## config.mk

```make
export PLATFORM = asap7
export DESIGN_NAME = hazard_ctrl
export DESIGN_NICKNAME = d
export VERILOG_FILES = /design/src/rtl/hazard_ctrl.sv
export SDC_FILE = /design/constraint.sdc
export NUM_CORES = 1
export LEC_CHECK = 0
export BUFFER_PORTS_ARGS = -buffer_cell BUFx2_ASAP7_75t_R
export CORE_MARGIN = 1
export CORE_UTILIZATION = 45
export CORNER = TC
export CTS_CLUSTER_DIAMETER = 50
export DETAILED_ROUTE_END_ITERATION = 8
export PLACE_DENSITY = 0.73
export SYNTH_ARGS = -nofsm -noshare
export SYNTH_HDL_FRONTEND = slang
export SYNTH_SLANG_ARGS = --single-unit
```

## constraint.sdc

```tcl
# times in ps, capacitances in fF
create_clock -name clk -period 350 [get_ports clk]
set_clock_uncertainty 15 [all_clocks]
set_input_delay 52.5 -clock clk [delete_from_list [all_inputs] [get_ports clk]]
set_output_delay 52.5 -clock clk [all_outputs]
set_load 1 [all_outputs]
```

## src/rtl/hazard_ctrl.sv

```systemverilog
// Pipeline hazard controller: load-use stall, branch/jump flush, memory-wait freeze, operand forwarding.
// Latency: stall/flush outputs are combinational (same cycle); fwdA_X/fwdB_X are registered (1 cycle).
// Backpressure: a pending data-memory access (mem_req_M & ~mem_ready) freezes the whole pipe front.
//
// Ports:
//   clk, rst (async active-low)
//   rs_D/rt_D, use_rs_D/use_rt_D      : Decode sources
//   dst_X/dst_M, RegWrite_X/M, MemRead_X : Execute/Memory producers
//   mem_req_M, mem_ready              : data-memory handshake
//   BeqValid_X, Jump_D                : control-flow redirects
//   stall_FD, stall_XM, flush_D/X/W   : pipeline register controls
//   fwdA_X, fwdB_X                    : 00 regfile, 01 from M, 10 from W
//   mem_timeout (sticky), stall_cnt (saturating)
module hazard_ctrl #(
    parameter int TIMEOUT = 255,
    parameter int CNT_W   = 16
) (
    input  logic             clk,
    input  logic             rst,
    input  logic [4:0]       rs_D,
    input  logic [4:0]       rt_D,
    input  logic             use_rs_D,
    input  logic             use_rt_D,
    input  logic [4:0]       dst_X,
    input  logic [4:0]       dst_M,
    input  logic             RegWrite_X,
    input  logic             RegWrite_M,
    input  logic             MemRead_X,
    input  logic             mem_req_M,
    input  logic             mem_ready,
    input  logic             BeqValid_X,
    input  logic             Jump_D,
    output logic             stall_FD,
    output logic             stall_XM,
    output logic             flush_D,
    output logic             flush_X,
    output logic             flush_W,
    output logic [1:0]       fwdA_X,
    output logic [1:0]       fwdB_X,
    output logic             mem_timeout,
    output logic [CNT_W-1:0] stall_cnt
);

    localparam int WAIT_W = $clog2(TIMEOUT + 1);

    typedef enum logic {
        RUN      = 1'b0,
        MEM_WAIT = 1'b1
    } state_t;

    state_t            state;
    logic [WAIT_W-1:0] wait_cnt;

    logic       freeze;
    logic       x_writes;
    logic       m_writes;
    logic       load_use;
    logic [1:0] fwd_a_nxt;
    logic [1:0] fwd_b_nxt;
    logic       wait_next;

    // Freeze is evaluated in both states so the very first stalled cycle
    // (still in RUN) already holds the pipe.
    assign freeze   = mem_req_M & ~mem_ready;
    assign x_writes = RegWrite_X & (dst_X != 5'd0);
    assign m_writes = RegWrite_M & (dst_M != 5'd0);
    assign load_use = MemRead_X & x_writes &
                      ((use_rs_D & (rs_D == dst_X)) | (use_rt_D & (rt_D == dst_X)));

    // Next cycle is a memory-wait cycle: entering from RUN, or still waiting.
    assign wait_next = (state == RUN) ? freeze : ~mem_ready;

    always_comb begin
        stall_FD = 1'b0;
        stall_XM = 1'b0;
        flush_D  = 1'b0;
        flush_X  = 1'b0;
        flush_W  = 1'b0;
        if (freeze) begin
            stall_FD = 1'b1;
            stall_XM = 1'b1;
            flush_W  = 1'b1;
        end else if (BeqValid_X) begin
            flush_D = 1'b1;
            flush_X = 1'b1;
        end else if (load_use) begin
            stall_FD = 1'b1;
            flush_X  = 1'b1;
        end else if (Jump_D) begin
            flush_D = 1'b1;
        end
    end

    // The instruction now in Execute will sit in Memory next cycle (01),
    // the one in Memory will sit in Writeback (10); the nearer producer wins.
    always_comb begin
        fwd_a_nxt = 2'b00;
        fwd_b_nxt = 2'b00;
        if (x_writes && rs_D == dst_X)      fwd_a_nxt = 2'b01;
        else if (m_writes && rs_D == dst_M) fwd_a_nxt = 2'b10;
        if (x_writes && rt_D == dst_X)      fwd_b_nxt = 2'b01;
        else if (m_writes && rt_D == dst_M) fwd_b_nxt = 2'b10;
    end

    always_ff @(posedge clk or negedge rst) begin
        if (!rst) begin
            fwdA_X <= 2'b00;
            fwdB_X <= 2'b00;
        end else if (stall_XM) begin
            fwdA_X <= fwdA_X;
            fwdB_X <= fwdB_X;
        end else if (flush_X) begin
            fwdA_X <= 2'b00;
            fwdB_X <= 2'b00;
        end else begin
            fwdA_X <= fwd_a_nxt;
            fwdB_X <= fwd_b_nxt;
        end
    end

    // Wait FSM: wait_cnt equals the number of consecutive memory-wait
    // cycles so far; it saturates at TIMEOUT so it can never wrap.
    always_ff @(posedge clk or negedge rst) begin
        if (!rst) begin
            state       <= RUN;
            wait_cnt    <= '0;
            mem_timeout <= 1'b0;
        end else begin
            if (wait_next) begin
                state <= MEM_WAIT;
                if (wait_cnt != WAIT_W'(TIMEOUT))
                    wait_cnt <= wait_cnt + WAIT_W'(1);
                if (wait_cnt + WAIT_W'(1) >= WAIT_W'(TIMEOUT))
                    mem_timeout <= 1'b1;
            end else begin
                state    <= RUN;
                wait_cnt <= '0;
            end
        end
    end

    always_ff @(posedge clk or negedge rst) begin
        if (!rst)
            stall_cnt <= '0;
        else if (stall_FD && stall_cnt != '1)
            stall_cnt <= stall_cnt + CNT_W'(1);
    end

endmodule

```

* Word-level counts from Yosys, hierarchy flattened
Index checks and enable logic that the tools add are counted.
Word-level totals: flip-flop bits (word level) 30, bits of input ports 31, output and inout bits 26, logic and storage cells 53
Operators by class: add/subtract/negate cells 2, magnitude comparators 1, equal/unequal tests 7, mux-type cells 20, bitwise logic cells 9, reductions and logical operators 8
Operators with widths (number):
- $eq 5x5->1 | 4
- $add 16x1->16 const B | 1
- $mux 8 | 2
- $ne 16x16->1 const B | 1
- $mux 1 | 12
- $mux 2 | 6
- $reduce_bool 5->1 | 2
- $add 8x1->8 const B | 1
- $ge 8x8->1 const B | 1
- $ne 8x8->1 const B | 1
- $and 1x1->1 | 7
- $logic_and 1x1->1 | 5
- $ne 2x1->1 const B | 1
- $reduce_and 2->1 | 1
- $not 1->1 | 1
- $or 1x1->1 | 1

* Longest topological paths before layout
Gate-level depths: netlist (run 1).
word-level depth 8, depth in mapped cells 8, gate-level depth less buffers 7

* Worst setup path after synthesis (run 1)
Ideal clock, no wire load.
path kind register -> register, start reg stall_cnt[0], end reg stall_cnt[1], setup time 25.8 ps, arrival time 338.1 ps, data required time 309.2 ps, slack -28.8 ps, cell stages (with the launch flop) 8, path buffers 1, clock period less this slack 378.8 ps, path through DFFASRHQNx1 > OR5x1 > OR3x2 > OR5x1 > NOR3x2 > BUFx6f > OR3x1 > XNOR2x1
On the way: longest elaborated chain between the ends 2, elaborated cells on any way between the ends 3, classes of those cells add/sub: 1; eq/ne: 1; reduce/logical: 1
RTL lines:
- from (decl) | line 41 | output logic [CNT_W-1:0] stall_cnt
- from (signal assigned) | line 146 | stall_cnt <= stall_cnt + CNT_W'(1);
- parallel branches: the longest is 2 deep, another holds $add 16x1->16
Parallel ways; which one is timed is not known. A chain may end at the register's enable or synchronous reset.

* Worst setup path in the final report (run 1)
start reg stall_cnt[2], end reg stall_cnt[8]
Same word-level chain as after synthesis.

==> results of run 1 <==
[flip-flops by register name, indices dropped and copies added (netlist names)]
register and cells:
stall_cnt 16, wait_cnt 8, fwdA_X 2, fwdB_X 2, mem_timeout 1, state 1
[layout make-up]
cell class,instances,area share (%)
clock buffers,7,2.05
clock inverters,1,0.242
inverters,37,4.47
multi-input cells,118,40.2
flip-flops and latches,30,31.4
well taps,56,4.51
tie cells,30,3.62
repair buffers,65,13.5
[cells in the mapped netlist (2+ instances only)]
master,count,area (um2)
BUFx2,3,0.219
OR4x2,2,0.233
XNOR2x2,19,3.05
OR4x1,9,0.919
AO21x1,2,0.175
XOR2x2,5,0.802
XNOR2x1,8,1.40
AO32x1,4,0.467
NOR2x1,6,0.525
OA21x2,6,0.612
DFFASRHQNx1,30,11.4
AND3x1,6,0.525
AND2x2,2,0.175
AOI21x1,3,0.350
OR2x2,4,0.350
INVx1,37,1.62
OR5x1,6,0.700
OAI21x1,3,0.350
AO221x1,2,0.292
OR3x1,14,1.22
NAND2x1,5,0.437
AND4x1,2,0.204
[worst register-to-register path: stages, from the launching register on]
cell and delay [ps]:
DFFASRHQNx1 66, OR5x1 58, OR3x2 39, OR5x2 71, NOR3x2 30, OR4x1 29
XNOR2x2 25
[cell families after synthesis]
kind of cell | Yosys count | synth area share (%)
AO/OA/AOI/OAI | 23 | 9.91
XOR/XNOR | 32 | 19.0
buffers and inverters | 41 | 7.17
flip-flops | 30 | 41.1
other | 1 | 0.158
AND/OR/NAND/NOR | 62 | 22.7
[power by group through the flow]
stage          Sequential, mW  Clock (mW)  Combinational [mW]
4_1_cts                0.0875      0.0745              0.0813
2_1_floorplan          0.0932           0              0.0428
3_3_place_gp           0.0898           0              0.0808
5_1_grt                0.0884      0.0776              0.0854
3_5_place_dp           0.0899           0              0.0811
6_report               0.0877      0.0734              0.0810
[path summary, 6_finish.rpt]
| kind | endpoint | from | cells after the start | slack [ps] |
|---|---|---|---|---|
| worst max-delay path | stall_cnt[8] | stall_cnt[2] | 6 | 4 |
| worst min-delay path | stall_cnt[7] | rst | 1 | -1 |
| worst max register to register | stall_cnt[8] | stall_cnt[2] | 6 | 4 |
| worst min register to register | mem_timeout | mem_timeout | 2 | 51 |
| max in group asynchronous | wait_cnt[5] | rst | 1 | 283 |
| min in group clk | fwdB_X[0] | mem_req_M | 2 | 12 |
[through the flow]
| stage | utilization [%] | setup TNS [ps] | setup slack (ps) | power (mW) | hold WS [ps] |
|---|---|---|---|---|---|
| after floorplan | - | -213 | -26.1 | 0.136 | 16.3 |
| after global placement | 59.6 | 0 | 5.31 | 0.171 | 52.4 |
| after detailed placement | 59.6 | 0 | 1.70 | 0.171 | 53.0 |
| after CTS | 61.1 | 0 | 0.901 | 0.243 | 4.44 |
| after global routing | 61.6 | -8.10 | -2.79 | 0.251 | 3.78 |
| final | 61.6 | 0 | 3.79 | 0.242 | -1.40 |
[timing repair]
item / in CTS / in global routing
cloned: 0 / 1
pin swaps: 4 / 4
setup endpoints to repair: 3 / 13
setup buffers: 0 / 0
resized for setup: 0 / 2
[layer usage]
layer | wire length (um) | part of all wire [%] | vias to the layer above
M4 | 59 | 11 | 27
M6 | 0 | 0 | 0
M2 | 180 | 34 | 1060
M3 | 254 | 48 | 127
M5 | 30 | 5.7 | 0
M7 | 0 | 0 | -
M1 | - | - | 786
==> results, run 1 <==
- The initialized floorplan defines 28 standard-cell rows.
- The routed wire length is around 520 um.
- Clock-pin slew was measured on the worst setup and hold paths at 32 ps.
- In the final layout, the multi-input gates occupy around 15 um2.
- The count of yosys warnings during synthesis is 1.
- In this run the cell area of the synthesized design comes to 27.7 um2.
- The total leakage power is around 25 nW.
- Counting tap cells, the placed design contains a total of 335 instances.
- Once detail routing completed, the nets flagged for antenna violations numbered 0.
- STA classifies the critical path startpoint as a flip-flop.
- No sink is reached through more buffers than the 2 on the longest clock path.
- The final number of max-transition violations was 0.
- The share of power burned in the clock network is 30.3%.
- The layout overhead on the synthesized area is 30.9%.
- The signal on the critical path passes through OR5x1 -> OR3x2 -> OR5x2 -> NOR3x2 -> OR4x1 -> XNOR2x2.
- The global-route wire length before repair is 858 um.
- The most common flop cell mapped by yosys is DFFASRHQNx1.
- The floorplan die width is 9.84 um.
- After global routing, the most crowded layer is M2.
- At the pin with the least slew margin, the transition time is ~140 ps.
- Synthesis inferred 30 register bits.
- Static timing analysis puts the maximum clock frequency at 2890 MHz.
- Setup repair after global routing could not meet its margin everywhere.
- Leaving out fill and tap cells, the most frequent cells in the layout are BUFx2, INVx1, DFFASRHQNx1, TIEHIx1, XNOR2x2.
- Summing over every cut layer, the via total after detailed routing is 2000.
- The run finished, with violations left.
- Cells with a size suffix above 1 make up 41.0% of the layout.
- The minimum clock period after layout is 346 ps.
- The library cell used most frequently in the layout, excluding fill and tap cells, is BUFx2.
- The worst hold slack across all endpoints is -1.40 ps.
- Dividing total power by cell area gives a power density of 6690 nW/um2.
- The count of final hold-check violations is 1.
- Once the floorplan was initialized, standard cells occupied 47.0% of the core.
- The finished layout holds between 300 and 400 standard cells, fillers aside.
- The congestion estimate from routability-driven global placement came to between 0.5 and 0.6.
- In the synthesized netlist the async set-or-reset flop fraction comes to 100%.
- The floorplan step defined a die boundary enclosing about 97 um2.
- Clock latency on the worst-skew pair, taken at its later pin, is 51 ps.
- The worst setup path is of the flip-flop to flip-flop kind.
- In this run the number of H-tree levels came out at 2.
- The worst hold-check path type is input pin to asynchronous set/reset pin.
- The filler cells instantiated in the layout total around 350.
- Across every metal layer, demand over resource in global routing totals 6.84%.
- The mean cell area of the mapped netlist is between 0.1 and 0.15 um2.
- The remaining global-route overflow is 0.
- The data required time at the worst endpoint is between 300 and 400 ps.
- For the worst setup path, the data arrival time is 370 ps.
- The root buffer selected by CTS is BUFx2.
- The violation count after the first detailed-route iteration is 32.
- The footprint of the flip-flops and latches is 11.4 um2.
- For this run, design rule violations remaining after detail routing come to 0.
- The global routing M4 resource utilization is 3.70%.
- The checks that failed: hold timing.
- The number of global-route vias before repair is 1963.
- The routing usage on M2 is 13.8%.
- The hold-fix buffer count after cts is 0.
- The M3 usage is 13.0%.
- The part of the total power dissipated in combinational logic is 33.5%.
- The average wire per cell in the routed design is between 1.5 and 2 um.
- The cell internal power dissipation is 0.160 mW.
- In this run the vertical extent of the chip is 9.84 um.
- Pin placement for this block handled 57 I/O pins.
- In the synthesized netlist, the number of instances is 189.
- For this run, the detailed router's first-pass iteration total came to 3.
- Headroom to the max-slew limit came out at 56.9%.
- The buffer and inverter count on the worst path is 0.
- Of the total power, the share spent switching nets is roughly 34%.
- The worst-case IR drop observed on VDD is 1750 uV.
- TritonCTS built the clock tree.
- The tool flagged a number of max-cap violations equal to 0.
- The delay of the slowest cell on the worst path is between 70 and 80 ps.
- In this run, CTS created clock tree buffers numbering 5.
- The wire-length estimate of the detail-placed layout is 420 um.
- Entering global routing, the biggest net connects 31 pins.
- The analysis attributes to net switching a power of 0.0821 mW.
- The area of the core is about 59 um2.
- The worst path uses slightly below 100% of the clock period.
- The sequential share of the synthesized area is 41.1%.
- In the routed layout, each cell is associated on average with a via count of 5.81.
- Per report_power, the sequential group accounts for 36.2% of the total.
- The standard cell area after detailed placement is between 30 and 40 um2.
- The TritonCTS sink count is 30.
- The finished cells cover 36.2 um2.
- The distinct cell type count of the synthesized netlist is 33.
- The final layout net count is between 300 and 400.
- The final number of setup-violating endpoints is 0.
- The category of cells accounting for the largest share of critical-path delay is simple AND/OR/NAND/NOR gates.
- The highest fanout seen on the critical path is 7.
- The nature of the critical path endpoint is a flip-flop.
- The repair_antennas step left the layout with diodes totalling 0.
- Buffers placed on the I/O ports in this run total between 50 and 60.
- For this design, the slowest cell found on the critical path is OR5x2.
Power figures use the tool's default switching activity.
==> run 2: changes to the inputs <==
CELL_PAD_IN_SITES_DETAIL_PLACEMENT = 1   (was not set)
CELL_PAD_IN_SITES_GLOBAL_PLACEMENT = 1   (was not set)
CORE_UTILIZATION = 38   (was 45)
PLACE_DENSITY = 0.77   (was 0.73)
==> results, run 2 (synthesized netlist as in run 1, its figures left out) <==
- The run finished with clean final reports.
- The footprint of the flip-flops and latches is 11.4 um2 (unchanged).
- The TritonCTS sink count came to 30 (unchanged).
- The highest fanout seen on the critical path is 7 (unchanged).
- The count of final hold-check violations is 0 (-1).
- The violation count after the first detailed-route iteration was 38 (+19%).
- TritonCTS built the clock tree.
- The final worst setup slack came to 3.32 ps (-0.464 ps).
- The data required time at the worst endpoint was 370 ps (-4 ps).
- The maximum clock rate is 2880 MHz (-0.13%).
- The wire length on M3 is 306 um (+20%).
- STA classifies the critical path endpoint as a flip-flop.
- The min-delay analysis places its worst path in the category input pin to asynchronous set/reset pin.
- The via total after detailed routing is 1998 (-0.10%).
- The net switching power is 0.0814 mW (-0.84%).
- The transition time of the tightest slew-check pin is 131 ps (-6.83 ps).
- The final total power is 0.245 mW (+1.2%).
- The post-DP HPWL is 464 um (+10%).
- The largest registers in the layout are stall_cnt x16, wait_cnt x8.
- The starting utilization of the core area is 39.0% (-8.1 points).
- The core occupancy in the finished layout was 51.6% (-10 points).
- The slack of the worst reg-to-reg path is 3 ps (about the same).
- The number of buffer cells added on primary ports is 56 (unchanged).
- Setup repair after global routing could not meet its margin everywhere.
- The post-route clock period utilization is 99.1% (+0.13 points).
- The hold-fix buffer count after cts is 0 (unchanged).
- The setup slack after placement is 1.14 ps (-0.558 ps).
- The minimum clock period after layout is 347 ps (+0.464 ps).
- The largest vdd supply drop was 1600 uV (-8.2%).
- The DRC violation count after routing is 0 (unchanged).
- The final layout net count came to 321 (+0.94%).
- The final number of setup-violating endpoints is 0 (unchanged).
- The routed length on M2 is 203 um (+13%).
- The sequential cell fraction of total power was 36.0% (-0.2 points).
- The arrival time reported for the critical path endpoint is 367 ps (-3 ps).
- The share of power burned in the clock network came to 29.8% (-0.5 points).
- The clock insertion delay at the later pin of the skew report came to 51 ps (about the same).
- The TritonCTS buffer count is 5 (unchanged).
- The total length of routed M4 wires is 52 um (-12%).
- The relative slew slack is 59.0% (+2.1 points).
- The area enclosed by the die boundary is 111 um2 (+15%).
- The total leakage power is 26.0 nW (+2.2%).
- The maximum root-to-sink buffer count is 2 (unchanged).
- The register clock-pin slew on the reported worst setup and hold paths was 31 ps (-2 ps).
- The total I/O pin count is 57 (unchanged).
- The cell internal power dissipation is 0.164 mW (+2.2%).
- The number of rows created at floorplan is 31 (+11%).
- The final number of max-transition violations is 0 (unchanged).
- The part of the total power dissipated in combinational logic is 34.2% (+0.7 points).
- The layout overhead on the synthesized area is 32.4%.
- The H-tree depth came to 2 (unchanged).
- The overall global routing resource usage is 6.60% (-0.24 points).
- The number of cells on the worst reg-to-reg path is 6 (unchanged).
- The library cells used most frequently in the layout, excluding fill and tap cells, are BUFx2, INVx1, DFFASRHQNx1, TIEHIx1, XNOR2x2.
- The leading cell type in the layout, fill and taps excluded is BUFx2.
- The number of global-route vias before repair is 2049 (+4.4%).
- The die extent in y is 10.5 um (+7.0%).
- The number of inserted filler cells in the final layout is 525 (+50%).
- The remaining global-route overflow is 0 (unchanged).
- The number of diodes is 0 (unchanged).
- The average wire per cell in the routed design is 1.66 um (+8.8%).
- The critical path start-end classification is flip-flop to flip-flop.
- The max-capacitance violation count was 0 (unchanged).
- The maximum number of pins on one net before global-route repair is 31 (unchanged).
- The length of the first detailed-routing pass in iterations was 2 (-1).
- The root buffer selected by CTS is BUFx2.
- The post-detailed-route via-to-cell ratio came to 5.66 (-2.6%).
- The ratio of cells with drive above 1 in the final layout is 41.6% (+0.61 points).
- The area occupied by multi-input gates is 14.6 um2 (unchanged).
- The area of the core is 71.0 um2 (+21%).
- The placer's final routability congestion estimate is 0.519 (-6.8%).
- The routed wire length is 585 um (+12%).
- The number of nets still failing antenna checks after routing is 0 (unchanged).
- The power density of the placed cells is 6690 nW/um2 (about the same).
- The floorplan die width is 10.5 um (+7.0%).
- Ranked by flip-flop count, first place goes to stall_cnt.
- The global-route wire length before repair is 925 um (+7.8%).
- The number of flip-flops in the largest register is 16 (unchanged).
- The switching power as a share of total power is 33.2% (-0.67 points).
- The launching element type of the critical path is a flip-flop.
-- run 2: changes by cell type in the layout (fill, tap and decap cells not counted) --
| cell | before | now |
|---|---|---|
| BUFx3 | 9 | 12 |
| INVx4 | 1 | 0 |
| BUFx2 | 61 | 62 |
-- run 2: final timing paths --
path                               from       endpoint
hold / removal                      rst   stall_cnt[3]
hold reg to reg               fwdB_X[1]      fwdB_X[1]
setup / recovery           stall_cnt[1]   stall_cnt[9]
min in group clk              mem_req_M      fwdA_X[0]
setup reg to reg           stall_cnt[1]   stall_cnt[9]
max in group asynchronous           rst  stall_cnt[12]
-- run 2: layer usage --
metal / vias to the layer above / part of all wire (%) / GRT usage (%)
M2: 1086 / 35 / 12.7
M6: 0 / 0 / 0
M5: 0 / 3.9 / 2.45
M7: - / 0 / 0
M3: 90 / 52 / 13.7
M1: 793 / - / -
M4: 29 / 8.9 / 3.38
-- run 2: worst max-delay path, cell delays in order, from the launching register on --
cell,delay [ps]
DFFASRHQNx1,66
OR5x1,54
OR3x2,39
OR5x2,72
NOR3x2,32
OR4x1,28
XNOR2x2,23
-- run 2: final cells by class --
| class | instances | share of cell area [%] |
|---|---|---|
| Tap cell | 62 | 4.94 |
| Tie cell | 30 | 3.58 |
| Sequential cell | 30 | 31.1 |
| Inverter | 37 | 4.42 |
| Timing Repair Buffer | 68 | 14.0 |
| Clock buffer | 8 | 2.23 |
| Multi-Input combinational cell | 118 | 39.8 |
-- run 2: power groups by stage --
stage / combinational [mW] / sequential [mW] / clock, mW
final: 0.0838 / 0.0881 / 0.0731
after global routing: 0.0889 / 0.0887 / 0.0778
after CTS: 0.0817 / 0.0878 / 0.0739
after detailed placement: 0.0815 / 0.0901 / 0
after global placement: 0.0804 / 0.0898 / 0
after floorplan: 0.0428 / 0.0932 / 0
-- run 2: timing repair --
action	CTS	global route
gates cloned	0	1
pin swaps	1	7
resized for setup	0	2
setup endpoints to repair	4	13
setup buffers	1	1
-- run 2: per-stage QoR --
stage / hold slack (ps) / instance area (um2) / cells / TNS, ps
floorplan: 16.3 / 28.9 / 218 / -213
global placement: 52.4 / 35.3 / 342 / 0
detailed placement: 53.7 / 35.3 / 342 / 0
CTS: 4.44 / 36.2 / 351 / 0
global route: 2.49 / 36.6 / 353 / -14.8
finish: 2.05 / 36.6 / 353 / 0
